<file path="src/rtl/serial_link_scheduler_pkg.sv">
// Shared types and constants for the serial link scheduler.
// Optional feature macro: SERIAL_PARITY_EN (adds an even-parity bit before STOP).
package serial_link_pkg;

    localparam int   NREQ_DEF   = 4;
    localparam int   LEN_W_DEF  = 4;
    localparam int   DATA_W_DEF = 15;
    localparam logic IDLE_LVL   = 1'b1;

    typedef enum logic [2:0] {
        S_IDLE,
        S_START,
        S_ID,
        S_LEN,
        S_DATA,
        S_PARITY,
        S_STOP
    } state_e;

    function automatic int max_int(input int a, input int b);
        return (a > b) ? a : b;
    endfunction

endpackage

</file>
<file path="src/rtl/serial_link_scheduler_if.sv">
// Requester-side bus of the scheduler: requests, payloads, grants and serial line.
interface serial_link_scheduler_if #(
    parameter int NREQ   = 4,
    parameter int LEN_W  = 4,
    parameter int DATA_W = 15
) ();
    logic [NREQ-1:0]              req;
    logic [NREQ-1:0][LEN_W-1:0]   len_bus;
    logic [NREQ-1:0][DATA_W-1:0]  data_bus;
    logic [NREQ-1:0]              gnt;
    logic                         busy;
    logic                         done;
    logic                         serout;

    modport master (output req, len_bus, data_bus, input gnt, busy, done, serout);
    modport slave  (input req, len_bus, data_bus, output gnt, busy, done, serout);
endinterface

</file>
<file path="src/rtl/serial_link_scheduler_rr_arbiter.sv">
// Round-robin arbiter: first active request at or after ptr wins (one-hot).
module rr_arbiter #(
    parameter int NREQ = 4,
    parameter int ID_W = $clog2(NREQ)
) (
    input  logic [NREQ-1:0] req,
    input  logic [ID_W-1:0] ptr,
    output logic [NREQ-1:0] grant
);
    logic [ID_W-1:0] idx;
    logic            found;

    // Scan requesters starting at ptr, wrapping modulo NREQ.
    always_comb begin
        grant = '0;
        found = 1'b0;
        idx   = '0;
        for (int k = 0; k < NREQ; k++) begin
            idx = ID_W'((int'(ptr) + k) % NREQ);
            if (!found && req[idx]) begin
                grant[idx] = 1'b1;
                found      = 1'b1;
            end
        end
    end
endmodule

</file>
<file path="src/rtl/serial_link_scheduler.sv">
// Round-robin scheduler serialising granted requests onto one line:
// start(0), ID (MSB first), LEN (MSB first), L data bits (MSB first), stop(1).
// SERIAL_PARITY_EN inserts an even-parity bit over ID/LEN/data before STOP.
module serial_link_scheduler
    import serial_link_pkg::*;
#(
    parameter int NREQ   = NREQ_DEF,
    parameter int LEN_W  = LEN_W_DEF,
    parameter int DATA_W = DATA_W_DEF
) (
    input logic               clk,
    input logic               rst,
    serial_link_scheduler_if.slave bus
);
    localparam int ID_W  = $clog2(NREQ);
    localparam int CNT_W = max_int(ID_W, LEN_W);

    state_e            state;
    logic [CNT_W-1:0]  cnt;
    logic [ID_W-1:0]   ptr;
    logic [ID_W-1:0]   id_sr;
    logic [LEN_W-1:0]  len_sr;
    logic [LEN_W-1:0]  len_q;
    logic [DATA_W-1:0] data_sr;
    logic [NREQ-1:0]   grant;
    logic [ID_W-1:0]   win;
    logic [DATA_W-1:0] win_data;
`ifdef SERIAL_PARITY_EN
    logic              par;
`endif

    rr_arbiter #(.NREQ(NREQ), .ID_W(ID_W)) u_arb (
        .req   (bus.req),
        .ptr   (ptr),
        .grant (grant)
    );

    // One-hot grant to winner index.
    always_comb begin
        win = '0;
        for (int i = 0; i < NREQ; i++)
            if (grant[i]) win = ID_W'(i);
    end

    // Left-align the L payload bits so DATA just shifts out the MSB; unsent bits fall off.
    assign win_data = bus.data_bus[win] << (DATA_W - int'(bus.len_bus[win]));

    // Frame FSM; serout is registered and loaded with the bit of the state being entered.
    always_ff @(posedge clk) begin
        if (!rst) begin
            state      <= S_IDLE;
            cnt        <= '0;
            ptr        <= '0;
            id_sr      <= '0;
            len_sr     <= '0;
            len_q      <= '0;
            data_sr    <= '0;
            bus.gnt    <= '0;
            bus.busy   <= 1'b0;
            bus.done   <= 1'b0;
            bus.serout <= IDLE_LVL;
`ifdef SERIAL_PARITY_EN
            par        <= 1'b0;
`endif
        end else begin
            bus.gnt  <= '0;
            bus.done <= 1'b0;
            case (state)
                S_IDLE: begin
                    bus.serout <= IDLE_LVL;
                    if (|bus.req) begin
                        bus.gnt    <= grant;
                        ptr        <= (win == ID_W'(NREQ - 1)) ? '0 : win + 1'b1;
                        id_sr      <= win;
                        len_sr     <= bus.len_bus[win];
                        len_q      <= bus.len_bus[win];
                        data_sr    <= win_data;
`ifdef SERIAL_PARITY_EN
                        par        <= ^{win, bus.len_bus[win], win_data};
`endif
                        cnt        <= '0;
                        bus.busy   <= 1'b1;
                        bus.serout <= 1'b0;
                        state      <= S_START;
                    end
                end
                S_START: begin
                    bus.serout <= id_sr[ID_W-1];
                    id_sr      <= id_sr << 1;
                    cnt        <= CNT_W'(ID_W - 1);
                    state      <= S_ID;
                end
                S_ID: begin
                    if (cnt != '0) begin
                        bus.serout <= id_sr[ID_W-1];
                        id_sr      <= id_sr << 1;
                        cnt        <= cnt - 1'b1;
                    end else begin
                        bus.serout <= len_sr[LEN_W-1];
                        len_sr     <= len_sr << 1;
                        cnt        <= CNT_W'(LEN_W - 1);
                        state      <= S_LEN;
                    end
                end
                S_LEN: begin
                    if (cnt != '0) begin
                        bus.serout <= len_sr[LEN_W-1];
                        len_sr     <= len_sr << 1;
                        cnt        <= cnt - 1'b1;
                    end else if (len_q != '0) begin
                        bus.serout <= data_sr[DATA_W-1];
                        data_sr    <= data_sr << 1;
                        cnt        <= CNT_W'(len_q - 1'b1);
                        state      <= S_DATA;
                    end else begin
                        cnt <= '0;
`ifdef SERIAL_PARITY_EN
                        bus.serout <= par;
                        state      <= S_PARITY;
`else
                        bus.serout <= 1'b1;
                        state      <= S_STOP;
`endif
                    end
                end
                S_DATA: begin
                    if (cnt != '0) begin
                        bus.serout <= data_sr[DATA_W-1];
                        data_sr    <= data_sr << 1;
                        cnt        <= cnt - 1'b1;
                    end else begin
`ifdef SERIAL_PARITY_EN
                        bus.serout <= par;
                        state      <= S_PARITY;
`else
                        bus.serout <= 1'b1;
                        state      <= S_STOP;
`endif
                    end
                end
                S_PARITY: begin
                    bus.serout <= 1'b1;
                    cnt        <= '0;
                    state      <= S_STOP;
                end
                S_STOP: begin
                    bus.serout <= IDLE_LVL;
                    bus.busy   <= 1'b0;
                    bus.done   <= 1'b1;
                    cnt        <= '0;
                    state      <= S_IDLE;
                end
                default: begin
                    bus.serout <= IDLE_LVL;
                    bus.busy   <= 1'b0;
                    state      <= S_IDLE;
                end
            endcase
        end
    end
endmodule

</file>
<file path="src/flat_wrapper.sv">
// flat-port wrapper written by rule: the top's interface ports become plain ports
module serial_link_scheduler_flat import serial_link_pkg::*;
#(
    parameter int NREQ   = NREQ_DEF,
    parameter int LEN_W  = LEN_W_DEF,
    parameter int DATA_W = DATA_W_DEF
)
  (clk, rst, bus_req, bus_len_bus, bus_data_bus, bus_gnt, bus_busy, bus_done, bus_serout);
  serial_link_scheduler_if #(.NREQ(NREQ), .LEN_W(LEN_W), .DATA_W(DATA_W)) bus_i ();
  input logic clk;
  input logic rst;
  input wire logic [$bits(bus_i.req)-1:0] bus_req;
  input wire logic [$bits(bus_i.len_bus)-1:0] bus_len_bus;
  input wire logic [$bits(bus_i.data_bus)-1:0] bus_data_bus;
  output wire logic [$bits(bus_i.gnt)-1:0] bus_gnt;
  output wire logic [$bits(bus_i.busy)-1:0] bus_busy;
  output wire logic [$bits(bus_i.done)-1:0] bus_done;
  output wire logic [$bits(bus_i.serout)-1:0] bus_serout;
  assign bus_i.req = bus_req;
  assign bus_i.len_bus = bus_len_bus;
  assign bus_i.data_bus = bus_data_bus;
  assign bus_gnt = bus_i.gnt;
  assign bus_busy = bus_i.busy;
  assign bus_done = bus_i.done;
  assign bus_serout = bus_i.serout;
  serial_link_scheduler #(.NREQ(NREQ), .LEN_W(LEN_W), .DATA_W(DATA_W)) u_core (.clk(clk), .rst(rst), .bus(bus_i));
endmodule
</file>
<file path="config.mk">
export PLATFORM = ihp-sg13g2
export DESIGN_NAME = serial_link_scheduler_flat
export DESIGN_NICKNAME = d
export VERILOG_FILES = /design/src/rtl/serial_link_scheduler_pkg.sv /design/src/rtl/serial_link_scheduler_if.sv /design/src/rtl/serial_link_scheduler_rr_arbiter.sv /design/src/rtl/serial_link_scheduler.sv /design/src/flat_wrapper.sv
export SDC_FILE = /design/constraint.sdc
export NUM_CORES = 1
export LEC_CHECK = 0
export BUFFER_PORTS_ARGS = -buffer_cell sg13g2_buf_2
export CAP_MARGIN = 0
export CORE_MARGIN = 20
export CORE_UTILIZATION = 50
export CTS_BUF_LIST = sg13g2_buf_8
export CTS_CLUSTER_DIAMETER = 60
export CTS_CLUSTER_SIZE = 4
export DETAILED_ROUTE_END_ITERATION = 10
export GPL_TIMING_DRIVEN = 0
export HOLD_SLACK_MARGIN = 0.12
export PLACE_DENSITY = 0.84
export SETUP_SLACK_MARGIN = 0.05
export SLEW_MARGIN = 20
export SYNTH_ARGS = -nofsm -noshare
export SYNTH_HDL_FRONTEND = slang
export SYNTH_SLANG_ARGS = --single-unit
</file>
<file path="constraint.sdc">
create_clock -name clk -period 1.9 [get_ports clk]
set_clock_uncertainty 0.1 [all_clocks]
set_input_delay 0.19 -clock clk [delete_from_list [all_inputs] [get_ports clk]]
set_output_delay 0.19 -clock clk [all_outputs]
set_load 0.01 [all_outputs]
</file>
<file path="ihp-sg13g2_excerpts/config.mk">
# Excerpt of ihp-sg13g2/config.mk
# A value set with ?= is a default, which the design's own settings replace.
export DONT_USE_CELLS += \
sg13g2_lgcp_1 \
sg13g2_sighold \
sg13g2_slgcp_1 \
sg13g2_dfrbp_2
export IO_PLACER_V ?= Metal2
export IO_PLACER_H ?= Metal3
export CORE_MARGIN ?= 17.5
export PLACE_DENSITY ?= 0.65
export MIN_ROUTING_LAYER    ?= Metal2
export MAX_ROUTING_LAYER    ?= Metal5
</file>
<file path="ihp-sg13g2_excerpts/tech.lef">
# Excerpt of ihp-sg13g2/lef/sg13g2_tech.lef
LAYER Metal2
  TYPE ROUTING ;
  DIRECTION VERTICAL ;
  PITCH 0.48 ;
  WIDTH 0.20 ;
END Metal2
LAYER Metal3
  TYPE ROUTING ;
  DIRECTION HORIZONTAL ;
  PITCH 0.42 ;
  WIDTH 0.20 ;
END Metal3
LAYER Metal4
  TYPE ROUTING ;
  DIRECTION VERTICAL ;
  PITCH 0.48 ;
  WIDTH 0.20 ;
END Metal4
LAYER Metal5
  TYPE ROUTING ;
  DIRECTION HORIZONTAL ;
  PITCH 0.42 ;
  WIDTH 0.20 ;
END Metal5
# Excerpt of ihp-sg13g2/lef/sg13g2_stdcell.lef
SITE CoreSite
  CLASS CORE ;
  SIZE 0.48 BY 3.78 ;
END CoreSite
</file>
<file path="ihp-sg13g2_excerpts/setRC.tcl">
# Excerpt of ihp-sg13g2/setRC.tcl
# Resistance in kohm and capacitance in pF, per um of wire. Final timing uses extracted values instead.
set_layer_rc -layer Metal2 -resistance 2.53519E-03 -capacitance 1.69121E-04
set_layer_rc -layer Metal3 -resistance 1.54329E-03 -capacitance 1.82832E-04
set_layer_rc -layer Metal4 -resistance 6.31424E-04 -capacitance 1.66454E-04
set_layer_rc -layer Metal5 -resistance 6.84051E-04 -capacitance 8.57431E-05
set_wire_rc -signal -resistance 2.07259E-03 -capacitance 1.73072E-04
set_wire_rc -clock -resistance 2.48603E-03 -capacitance 1.44812E-04
</file>
<file path="ihp-sg13g2_excerpts/cells.lib">
/* Excerpt of the cell library that the flow read, with its values unchanged. Cells: for some kinds
   of gate, the type with the most total area after synthesis of run 1. Some cells of the worst
   setup path after layout of run 1 are included. Delay tables are given for some arcs of that path.
   Where several tables fit an arc's edges, the slowest sets its delay; tables that set no delay on
   this path are left out. Other cells, attributes and tables are omitted. */
/* ihp-sg13g2/lib/sg13g2_stdcell_typ_1p20V_25C.lib */
library (sg13g2_stdcell_typ_1p20V_25C) {
  delay_model : table_lookup;
  capacitive_load_unit (1,pf);
  leakage_power_unit : "1pW";
  time_unit : "1ns";
  voltage_unit : "1V";
  nom_temperature : 25;
  nom_voltage : 1.2;
  operating_conditions (sg13g2_stdcell_typ_1p20V_25C) {
    process : 1;
    temperature : 25;
    voltage : 1.2;
  }
  lu_table_template (TIMING_DELAY_7x7ds1) {
    variable_1 : input_net_transition;
    variable_2 : total_output_net_capacitance;
  }
  cell (sg13g2_a221oi_1) {
    area : 14.5152;
    pin (Y) {
      direction : "output";
      function : "!((A1*A2)+(B1*B2)+C1)";
      timing () {
        related_pin : "B1";
        timing_sense : negative_unate;
        timing_type : combinational;
        when : "(A1 * !A2 * B2 * !C1)";
        cell_rise (TIMING_DELAY_7x7ds1) {
          index_1 ("0.0186, 0.0966, 0.174, 0.3294, 0.6408, 1.263, 2.5074");
          index_2 ("0.001, 0.0234, 0.039, 0.0648, 0.108, 0.18, 0.3");
          values ( \
            "0.0954356, 0.296232, 0.433787, 0.660945, 1.04095, 1.67418, 2.72955", \
            "0.122105, 0.32595, 0.464102, 0.691878, 1.0722, 1.70558, 2.76193", \
            "0.141586, 0.351917, 0.490416, 0.718543, 1.0994, 1.73289, 2.78956", \
            "0.169938, 0.40228, 0.54362, 0.772564, 1.15366, 1.78748, 2.84372", \
            "0.207464, 0.48954, 0.64349, 0.881386, 1.26593, 1.90095, 2.95675", \
            "0.254606, 0.618826, 0.801697, 1.06937, 1.4767, 2.12261, 3.17955", \
            "0.323366, 0.80188, 1.03714, 1.36095, 1.83484, 2.5348, 3.6255" \
          );
        }
      }
    }
    pin (A1) {
      direction : "input";
      capacitance : 0.00296655;
      rise_capacitance : 0.00294125;
      fall_capacitance : 0.00299185;
    }
    pin (A2) {
      direction : "input";
      capacitance : 0.00300247;
      rise_capacitance : 0.00305076;
      fall_capacitance : 0.00295419;
    }
    pin (B1) {
      direction : "input";
      capacitance : 0.00292453;
      rise_capacitance : 0.00291621;
      fall_capacitance : 0.00293285;
    }
    pin (B2) {
      direction : "input";
      capacitance : 0.00302059;
      rise_capacitance : 0.00308525;
      fall_capacitance : 0.00295594;
    }
    pin (C1) {
      direction : "input";
      capacitance : 0.0028559;
      rise_capacitance : 0.00293337;
      fall_capacitance : 0.00277843;
    }
  }
  cell (sg13g2_and4_2) {
    area : 16.3296;
    pin (X) {
      direction : "output";
      function : "(A*B*C*D)";
      timing () {
        related_pin : "A";
        timing_sense : positive_unate;
        timing_type : combinational;
        cell_rise (TIMING_DELAY_7x7ds1) {
          index_1 ("0.0186, 0.0966, 0.174, 0.3294, 0.6408, 1.263, 2.5074");
          index_2 ("0.001, 0.0468, 0.078, 0.1296, 0.216, 0.36, 0.6");
          values ( \
            "0.14227, 0.241777, 0.28901, 0.363027, 0.483532, 0.683175, 1.01573", \
            "0.174226, 0.273951, 0.321487, 0.395438, 0.516409, 0.717071, 1.04849", \
            "0.202519, 0.303009, 0.350588, 0.424863, 0.54581, 0.745874, 1.07851", \
            "0.246947, 0.350296, 0.398105, 0.472495, 0.593498, 0.793834, 1.12605", \
            "0.312647, 0.424253, 0.472528, 0.545647, 0.667243, 0.867597, 1.19993", \
            "0.405162, 0.530017, 0.580158, 0.654325, 0.773821, 0.972674, 1.30435", \
            "0.534839, 0.684228, 0.736955, 0.815581, 0.936277, 1.13238, 1.46315" \
          );
        }
      }
    }
    pin (A) {
      direction : "input";
      capacitance : 0.00237367;
      rise_capacitance : 0.00236495;
      fall_capacitance : 0.0023824;
    }
    pin (B) {
      direction : "input";
      capacitance : 0.00249258;
      rise_capacitance : 0.00253172;
      fall_capacitance : 0.00245345;
    }
    pin (C) {
      direction : "input";
      capacitance : 0.00249039;
      rise_capacitance : 0.00253879;
      fall_capacitance : 0.00244199;
    }
    pin (D) {
      direction : "input";
      capacitance : 0.0024971;
      rise_capacitance : 0.00255491;
      fall_capacitance : 0.00243929;
    }
  }
  cell (sg13g2_buf_16) {
    area : 45.36;
    pin (X) {
      direction : "output";
      function : "A";
      timing () {
        related_pin : "A";
        timing_sense : positive_unate;
        timing_type : combinational;
        cell_rise (TIMING_DELAY_7x7ds1) {
          index_1 ("0.0186, 0.0966, 0.174, 0.3294, 0.6408, 1.263, 2.5074");
          index_2 ("0.001, 0.3744, 0.624, 1.0368, 1.728, 2.88, 4.8");
          values ( \
            "0.0559696, 0.129942, 0.174003, 0.246122, 0.366899, 0.567565, 0.901839", \
            "0.09361, 0.168776, 0.212744, 0.284899, 0.405533, 0.606663, 0.940961", \
            "0.118026, 0.195208, 0.238981, 0.311206, 0.431669, 0.632459, 0.966917", \
            "0.153532, 0.234971, 0.278392, 0.350112, 0.470125, 0.670778, 1.00496", \
            "0.20233, 0.294003, 0.336776, 0.408536, 0.527923, 0.72739, 1.06152", \
            "0.267844, 0.375442, 0.419163, 0.490642, 0.60992, 0.808407, 1.14129", \
            "0.357741, 0.487835, 0.534002, 0.609052, 0.728364, 0.926306, 1.25873" \
          );
        }
      }
    }
    pin (A) {
      direction : "input";
      capacitance : 0.0170499;
      rise_capacitance : 0.0173358;
      fall_capacitance : 0.016764;
    }
  }
  cell (sg13g2_dfrbpq_1) {
    area : 48.9888;
    cell_leakage_power : 510.516;
    pin (Q) {
      direction : "output";
      function : "IQ";
    }
    pin (CLK) {
      direction : "input";
      capacitance : 0.00276968;
      rise_capacitance : 0.00296935;
      fall_capacitance : 0.00253673;
    }
    pin (D) {
      direction : "input";
      capacitance : 0.00141962;
      rise_capacitance : 0.00140953;
      fall_capacitance : 0.00142972;
    }
    pin (RESET_B) {
      direction : "input";
      capacitance : 0.00508666;
      rise_capacitance : 0.00509659;
      fall_capacitance : 0.00507838;
    }
    ff (IQ,IQN) {
      clear : "RESET_B'";
      clocked_on : "CLK";
      next_state : "D";
    }
  }
  cell (sg13g2_mux4_1) {
    area : 38.1024;
    cell_leakage_power : 464.975;
    pin (X) {
      direction : "output";
      function : "(A0*(!S0*!S1))+(A1*(S0*!S1))+(A2*(!S0*S1))+(A3*(S0*S1))";
    }
    pin (A0) {
      direction : "input";
      capacitance : 0.0027824;
      rise_capacitance : 0.00282588;
      fall_capacitance : 0.00273892;
    }
    pin (A1) {
      direction : "input";
      capacitance : 0.00275974;
      rise_capacitance : 0.00280055;
      fall_capacitance : 0.00271894;
    }
    pin (A2) {
      direction : "input";
      capacitance : 0.00278105;
      rise_capacitance : 0.0028228;
      fall_capacitance : 0.0027393;
    }
    pin (A3) {
      direction : "input";
      capacitance : 0.00284281;
      rise_capacitance : 0.00288339;
      fall_capacitance : 0.00280222;
    }
    pin (S0) {
      direction : "input";
      capacitance : 0.00824878;
      rise_capacitance : 0.00983066;
      fall_capacitance : 0.0066669;
    }
    pin (S1) {
      direction : "input";
      capacitance : 0.00501805;
      rise_capacitance : 0.0050733;
      fall_capacitance : 0.0049628;
    }
  }
  cell (sg13g2_o21ai_1) {
    area : 9.072;
    cell_leakage_power : 126.64;
    pin (Y) {
      direction : "output";
      function : "!((A1+A2)*B1)";
    }
    pin (A1) {
      direction : "input";
      capacitance : 0.00337155;
      rise_capacitance : 0.00346418;
      fall_capacitance : 0.00327892;
    }
    pin (A2) {
      direction : "input";
      capacitance : 0.0033406;
      rise_capacitance : 0.00352754;
      fall_capacitance : 0.00315366;
    }
    pin (B1) {
      direction : "input";
      capacitance : 0.00320963;
      rise_capacitance : 0.00329962;
      fall_capacitance : 0.00311964;
    }
  }
}
</file>
# Cells and area after synthesis of run 1, for the excerpt's cell types
synth_cells_by_type:
  columns: ["cell", "n", "total_area_um2"]
  rows:
  - ["dfrbpq_1", 41, 2008.5]
  - ["mux4_1", 14, 533.4]
  - ["o21ai_1", 45, 408.2]
  - ["a221oi_1", 27, 391.9]
  - ["and4_2", 2, 32.7]
  - ["types not in the excerpt (30)", 304, 3062.1]
  - ["total", 433, 6436.9]

# Slew, load and delay along the final worst setup path of run 1
# With extracted wires. A load is pins plus wire; the timer also models wire resistance, so a delay can differ from the table's value at that load.
layout_launch:
  kind: "reg-to-reg"
  launch_clock_arrival_ns: 0.1761
layout_arcs:
  columns: ["cell", "arc", "edges", "wire_delay_in_ns", "in_slew_ns", "fanout", "load_cap_pF", "cell_delay_ns", "t_out_ns"]
  rows:
  - ["dfrbpq_2", "CLK->Q", "rise->rise", 0.0000, 0.0292, 1, 0.0104, 0.1872, 0.3634]
  - ["buf_8", "A->X", "rise->rise", 0.0001, 0.0354, 6, 0.0272, 0.0741, 0.4376]
  - ["nand2b_2", "A_N->Y", "rise->rise", 0.0005, 0.0270, 2, 0.0121, 0.0886, 0.5267]
  - ["and4_2", "A->X", "rise->rise", 0.0001, 0.0412, 3, 0.0216, 0.1962, 0.7230]
  - ["or2_1", "B->X", "rise->rise", 0.0002, 0.0763, 1, 0.0099, 0.1038, 0.8269]
  - ["buf_8", "A->X", "rise->rise", 0.0001, 0.0499, 3, 0.0374, 0.0850, 0.9120]
  - ["buf_16", "A->X", "rise->rise", 0.0012, 0.0322, 2, 0.0234, 0.0669, 0.9802]
  - ["buf_16", "A->X", "rise->rise", 0.0004, 0.0204, 5, 0.0568, 0.0676, 1.0481]
  - ["mux2_1", "S->X", "rise->fall", 0.0003, 0.0273, 1, 0.0088, 0.1654, 1.2138]
  - ["a221oi_1", "B1->Y", "fall->rise", 0.0002, 0.0501, 1, 0.0110, 0.1962, 1.4102]
  - ["buf_2", "A->X", "rise->rise", 0.0002, 0.1985, 4, 0.0244, 0.1605, 1.5709]
  - ["mux4_1", "A3->X", "rise->rise", 0.0004, 0.0641, 2, 0.0119, 0.1982, 1.7695]
  - ["buf_1", "A->X", "rise->rise", 0.0002, 0.0676, 1, 0.0084, 0.0923, 1.8620]
  - ["inv_2", "A->Y", "rise->fall", 0.0001, 0.0441, 2, 0.0126, 0.0390, 1.9011]
  - ["a221oi_1", "B1->Y", "fall->rise", 0.0001, 0.0287, 1, 0.0072, 0.1545, 2.0558]
  - ["a21oi_1", "A1->Y", "rise->fall", 0.0001, 0.1568, 1, 0.0059, 0.1096, 2.1655]
layout_path_end:
  arrival_time_ns: 2.1655
  required_ns: 1.8462
  slack_ns: -0.3193

==> results of run 1 <==
stage by stage:
| step | cell area, um^2 | util | hold slack, ns | TNS, ns | setup slack, ns |
|---|---|---|---|---|---|
| 3_3_place_gp | 7524 | 0.6059 | 0.1820 | -2.495 | -0.2567 |
| 6_report | 9562 | 0.7700 | 0.1585 | -3.767 | -0.3193 |
| 5_1_grt | 9562 | 0.7700 | 0.1496 | -5.632 | -0.3908 |
| 2_1_floorplan | 6771 | - | 0.1682 | 0 | 0.01582 |
| 3_5_place_dp | 7713 | 0.6211 | 0.1870 | -12.46 | -0.8078 |
| 4_1_cts | 8862 | 0.7136 | 0.1348 | -0.9974 | -0.1300 |
Yosys cell counts, types with 2 or more instances:
| cell | count | area (um^2) |
|---|---|---|
| dfrbpq_1 | 41 | 2009 |
| nand2_1 | 31 | 225.0 |
| nand2b_1 | 16 | 145.2 |
| buf_2 | 7 | 63.50 |
| a21o_1 | 5 | 63.50 |
| nor2b_1 | 7 | 63.50 |
| nor4_1 | 2 | 21.77 |
| nor4_2 | 2 | 43.55 |
| nand3_1 | 14 | 127.0 |
| mux2_1 | 25 | 453.6 |
| or3_1 | 2 | 25.40 |
| nor3_1 | 11 | 99.79 |
| a221oi_1 | 27 | 391.9 |
| a22oi_1 | 15 | 162.7 |
| buf_1 | 18 | 130.6 |
| inv_1 | 15 | 81.65 |
| mux4_1 | 14 | 533.4 |
| and4_2 | 2 | 32.66 |
| nor2_1 | 35 | 254.0 |
| o21ai_1 | 45 | 408.2 |
| or2_1 | 7 | 63.50 |
| buf_4 | 4 | 58.06 |
| buf_8 | 10 | 235.9 |
| nand3b_1 | 2 | 25.40 |
| a21oi_1 | 37 | 335.7 |
| and2_1 | 26 | 235.9 |
| nor2_2 | 5 | 54.43 |
worst max-delay path, stage by stage, from the launching register on:
cell	delay, ns
dfrbpq_2	0.19
buf_8	0.07
nand2b_2	0.09
and4_2	0.20
or2_1	0.10
buf_8	0.09
buf_16	0.07
buf_16	0.07
mux2_1	0.17
a221oi_1	0.20
buf_2	0.16
mux4_1	0.20
buf_1	0.09
inv_2	0.04
a221oi_1	0.15
a21oi_1	0.11
metal layers:
layer   track usage  part of all wire  up-vias
Metal4     0.005631              0.14        7
Metal3       0.1662              0.42      394
Metal5            0            0.0017        -
Metal2       0.2522              0.44     2100
Metal1            -                 -     2081
area by class of cell:
type	count	area [um^2]	area share
multi-input cells	336	3948	0.4129
plain buffers	39	658.6	0.06888
repair buffers	195	2304	0.2410
flip-flops and latches	41	2012	0.2104
clock inverters	7	38.10	0.003985
tie cells	41	297.6	0.03112
clock buffers	9	212.3	0.02220
inverters	16	90.72	0.009488
kinds of logic after synthesis:
| group | share of synthesized area |
|---|---|
| AO/OA/AOI/OAI | 0.2116 |
| buffers and inverters | 0.08964 |
| multiplexers | 0.1533 |
| flip-flops | 0.3120 |
| other | 0.001127 |
| AND/OR/NAND/NOR | 0.2323 |
worst paths after layout:
kind | startpoint | end | slack (ns) | cells after the start
max reg2reg | u_core.ptr[0] | u_core.data_sr[11] | -0.32 | 15
min | bus_req[3] | u_core.bus.gnt[0] | 0.16 | 4
min reg2reg | u_core.len_sr[2] | u_core.len_sr[2] | 0.20 | 2
max | u_core.ptr[0] | u_core.data_sr[11] | -0.32 | 15
cells in the final DEF, fill, tap and decap left out, types with 26 or more instances in the layout:
| cell type | count |
|---|---|
| buf_2 | 109 |
| buf_1 | 77 |
| o21ai_1 | 45 |
| tiehi | 41 |
| dfrbpq_1 | 39 |
| a21oi_1 | 32 |
| buf_8 | 30 |
| nor2_1 | 30 |
| a221oi_1 | 27 |
| and2_1 | 26 |
power groups by stage:
stage | sequential, mW | clock, mW | combinational (mW)
5_1_grt | 1.72 | 0.650 | 4.93
4_1_cts | 1.69 | 0.611 | 3.79
3_3_place_gp | 1.69 | 0 | 2.87
3_5_place_dp | 1.70 | 0 | 3.07
2_1_floorplan | 1.67 | 0 | 2.36
6_report | 1.70 | 0.613 | 4.68
flip-flops by register name (all words and copies together), names as in the netlist, 2 cells and up:
signal,cells
u_core.bus.gnt,4
u_core.cnt,4
u_core.data_sr,15
u_core.id_sr,2
u_core.len_q,4
u_core.len_sr,4
u_core.ptr,2
u_core.state,3
repair_timing:
| item | CTS | global route |
|---|---|---|
| hold endpoints to repair | 2 | 0 |
| pin swaps | 33 | 38 |
| setup buffers | 48 | 44 |
| endpoints found under the setup margin | 22 | 23 |
| gates cloned | 0 | 0 |
| resized for setup | 68 | 43 |
| hold buffers | 2 | 0 |
==> results.json, run 1 <==
{
  "startpoint_type": "flop",
  "netSwitchingFraction": 0.3720,
  "grt_first_pass_wirelength_um": 27460,
  "end_kind": "flop",
  "nWellTaps": 0,
  "setup_viol": 19,
  "cp_max_fo": 6,
  "num_rows": 29,
  "fillers": 469,
  "wl_metal2_um": 9432,
  "io_buffer_count": 83,
  "worst_slack_ns": -0.3193,
  "yosysWarnings": 1,
  "cts_tree": "built",
  "boundaryPins": 89,
  "grt_overflow": 0,
  "p_int_mw": 4.393,
  "seq_area_frac_synth": 0.3120,
  "numCtsBuffers": 9,
  "grt_antenna_before_repair": 0,
  "die_y_um": 153.5,
  "hold_path.class": "in2reg",
  "hold_viol_final": 0,
  "timing.fmax_ghz": 0.4506,
  "synth_flop_cell": "dfrbpq_1",
  "place_hpwl_um": 13190,
  "metal4_wirelength_um": 2982,
  "worstMarginPinSlew_ns": 0.4797,
  "vias_per_cell": 6.699,
  "rsz0062_at_grt": "true",
  "final_cell_count_no_fill": 684,
  "drtIter0Drc": 514,
  "fin_crit_ns": 2.219,
  "grt_start_max_net_pins": 9,
  "clock_latency_ns": 0.18,
  "gp_congestion": 0.6537,
  "slew_viol_final": 0,
  "clkPwrFrac": 0.088,
  "diodes": 0,
  "violations": "setup timing",
  "drt-total-wl_um": 21500,
  "maxCapViolations": 0,
  "min_period_over_period": 1.168,
  "core_um2": 12420,
  "ys_ff_latch": 41,
  "syn_area_um2": 6437,
  "synth.distinct_cells": 35,
  "cts_root_buffer": "buf_8",
  "antenna_left": 0,
  "grt_pass1_vias": 4002,
  "relSlewSlack": 0.8087,
  "start_util": 0.5184,
  "avgSynthCellArea_um2": 14.87,
  "cts_sinks": 41,
  "metal3_length_um": 9045,
  "required_ns": 1.85,
  "pwr_density_cell_nw_per_um2": 731.6,
  "p_sw_mw": 2.602,
  "drv_fanout": 0,
  "wl_per_cell_um": 31.43,
  "comb_power_share": 0.669,
  "leakagePower_nw": 278.9,
  "cts.clk_slew.worst_paths_ns": 0.03,
  "fin_nets": 761,
  "p_seq_frac": 0.243,
  "clk_path_buf_depth": 2,
  "dieWidth_um": 153.5,
  "area_growth_pct": 48.53,
  "grtUsageTotal": 0.1033,
  "placedCellCount": 582,
  "p_total_mw": 6.996,
  "dr_total_vias": 4582,
  "cp.arrival_ns": 2.17,
  "htreeDepth": 3,
  "ir_drop_v": 0.009628,
  "outcome": "finished with violations",
  "syn_inst": 433,
  "critical_path_class": "reg2reg",
  "drt-pass1-iter-count": 5,
  "dieArea_um2": 23550,
  "drc": 0,
  "drive_gt1_frac": 0.2953
}
(Power assumes the default switching activity.)
==> run 2, diff against run 1 <==
- ABC_AREA: default -> 1
- PLACE_DENSITY: 0.84 -> 0.83
==> run 2 against run 1 <==
Effect of this change: first-iteration DRC count up 10%; synthesized area grew 10%; worst hold slack gained 0.047 ns; setup slack got worse by 0.47 ns; clock-buffer cell count did not move; register-to-register slack worse by 0.47 ns; the flow still finishes with violations (setup timing); critical endpoint is now u_core.data_sr[14]; routed wire length increased by 0.96%; fmax down 17%.
==> results.json, run 2 <==
{
  "outcome": "finished with violations",
  "violations": "setup timing",
  "cpMostUsedCell": "buf_8",
  "drive_gt1_frac": 0.3088,
  "pre_cts_slack_ns": -1.198,
  "min_period_over_period": 1.414,
  "crit_buf_inv": 10,
  "final_cell_mix": "nand2_1 (112), buf_2 (101), buf_1 (83)",
  "nWellTaps": 0,
  "synth_area_leader_cell": "dfrbpq_1",
  "dieWidth_um": 159.1,
  "drc": 0,
  "maxCapViolations": 0,
  "timing.fmax_ghz": 0.3721,
  "hold_viol_final": 0,
  "clock_latency_ns": 0.17,
  "gp_congestion": 0.5509,
  "drtIter0Drc": 566,
  "largest_register_ffs": 15,
  "grt_start_max_net_pins": 9,
  "grtUsageTotal": 0.1060,
  "core_um2": 13440,
  "grt_first_pass_wirelength_um": 31740,
  "end_kind": "flop",
  "dr_total_vias": 5275,
  "top_register": "u_core.data_sr",
  "critPathSlowestCell": "dfrbpq_2",
  "hold_path.class": "reg2reg",
  "grt_overflow": 0,
  "setup_viol": 24,
  "cpLargestDelayFamily": "simple AND/OR/NAND/NOR gates",
  "place_hpwl_um": 14280,
  "syn_area_um2": 7098,
  "fillers": 567,
  "syn_inst": 618,
  "die_y_um": 159.1,
  "num_rows": 30,
  "drt-pass1-iter-count": 5,
  "diodes": 0,
  "worstMarginPinSlew_ns": 0.3532,
  "seq_area_frac_synth": 0.2830,
  "relSlewSlack": 0.8592,
  "grt_pass1_vias": 4863,
  "ys_top_cells_by_area": "dfrbpq_1 (28%), nand2_1 (15%), nand3_1 (10%)",
  "yosys.area.top_type_share": 0.2830,
  "drt-total-wl_um": 21700,
  "synth.distinct_cells": 33,
  "cp_max_fo": 8,
  "start_util": 0.5279,
  "boundaryPins": 89,
  "startpoint_type": "flop",
  "drv_fanout": 0,
  "synth_flop_cell": "dfrbpq_1",
  "clk_path_buf_depth": 2,
  "avgSynthCellArea_um2": 11.49,
  "critical_path_class": "reg2reg",
  "cts_root_buffer": "buf_8",
  "synthTopCellsByCount": "nand2_1 (151), nand3_1 (79), a21oi_1 (63)",
  "htreeDepth": 3,
  "cts_sinks": 41,
  "io_buffer_count": 88,
  "post-synth-top-count-cell": "nand2_1",
  "cts.clk_slew.worst_paths_ns": 0.03,
  "grt_antenna_before_repair": 0,
  "fin_util": 0.7661,
  "fin_nets": 945,
  "numCtsBuffers": 9,
  "final_common_cell": "nand2_1",
  "cts_tree": "built",
  "dieArea_um2": 25330,
  "yosysWarnings": 1,
  "cp.arrival_ns": 2.64,
  "antenna_left": 0,
  "vias_per_cell": 6.077,
  "fin_crit_ns": 2.687,
  "slew_viol_final": 0,
  "worst_slack_ns": -0.7871,
  "required_ns": 1.86,
  "ys_ff_latch": 41,
  "area_growth_pct": 45.12,
  "wl_per_cell_um": 25.00,
  "rsz0062_at_grt": "true",
  "cpPeakStageDelay_ns": 0.19
}
[run 2: cell types whose count changed after synthesis, sizes merged, moves of 27 or more]
cell	previous run	this run
nand3	14	79
inv	16	45
nand2	32	165
a21oi	37	64
nor2b	8	42
[run 2: worst paths after layout]
kind         cells after the start            endpoint       startpoint  slack (ns)
max                             28  u_core.data_sr[14]    u_core.ptr[0]       -0.79
min                              2     u_core.bus.busy  u_core.bus.busy        0.21
max reg2reg                     28  u_core.data_sr[14]    u_core.ptr[0]       -0.79
min reg2reg                      2     u_core.bus.busy  u_core.bus.busy        0.21
[run 2: what timing repair did]
action | 4_1_cts | 5_1_grt
cloned | 0 | 0
gates resized for setup | 107 | 52
setup endpoints to repair | 26 | 28
endpoints found under the hold margin | 2 | 0
hold buffers | 1 | 0
setup buffers | 49 | 31
pin swaps | 46 | 43
[run 2: logic make-up (layout without fill, tap and decap cells)]
family	after synthesis	in the layout	share of synthesized area
other cells	1	41	0.001023
xor+xnor	2	2	0.004090
simple gates	377	377	0.4435
compound gates	117	117	0.1554
buf+inv	80	290	0.1130
flops	41	41	0.2830
[run 2: routing by layer]
layer	vias to the layer above	wire length [um]	GRT usage
Metal5	-	35	0
Metal3	385	7857	0.1447
Metal4	8	2309	0.006941
Metal1	2501	-	-
Metal2	2381	11500	0.2912
[run 2: cell type report]
| type | count | area, um^2 | share of cell area |
|---|---|---|---|
| tie cells | 41 | 297.6 | 0.02889 |
| repair buffers | 194 | 2163 | 0.2100 |
| flip-flops and latches | 41 | 2010 | 0.1952 |
| plain buffers | 35 | 700.4 | 0.06799 |
| inverters | 45 | 323.0 | 0.03135 |
| clock buffers | 9 | 212.3 | 0.02061 |
| multi-input cells | 496 | 4556 | 0.4423 |
| clock inverters | 7 | 38.10 | 0.003699 |
[run 2: tightest hold or removal path, stage by stage, from the launching register on]
cell	delay (ns)
dfrbpq_1	0.18
nand3_1	0.04
nand2_1	0.05
[run 2: through the flow]
step | hold slack [ns] | setup TNS (ns) | std cells | area [um^2]
after floorplan | 0.1790 | -0.5810 | 658 | 7472
after global placement | 0.1825 | -4.884 | 746 | 8270
after detailed placement | 0.1832 | -21.28 | 776 | 8488
after CTS | 0.1919 | -9.687 | 842 | 9798
after global routing | 0.2176 | -16.32 | 868 | 10300
final | 0.2059 | -13.14 | 868 | 10300
Power of run 2 is left out: the tool's default activity adds up to more than one toggle a clock period on the data nets, which glitch-free logic cannot reach.
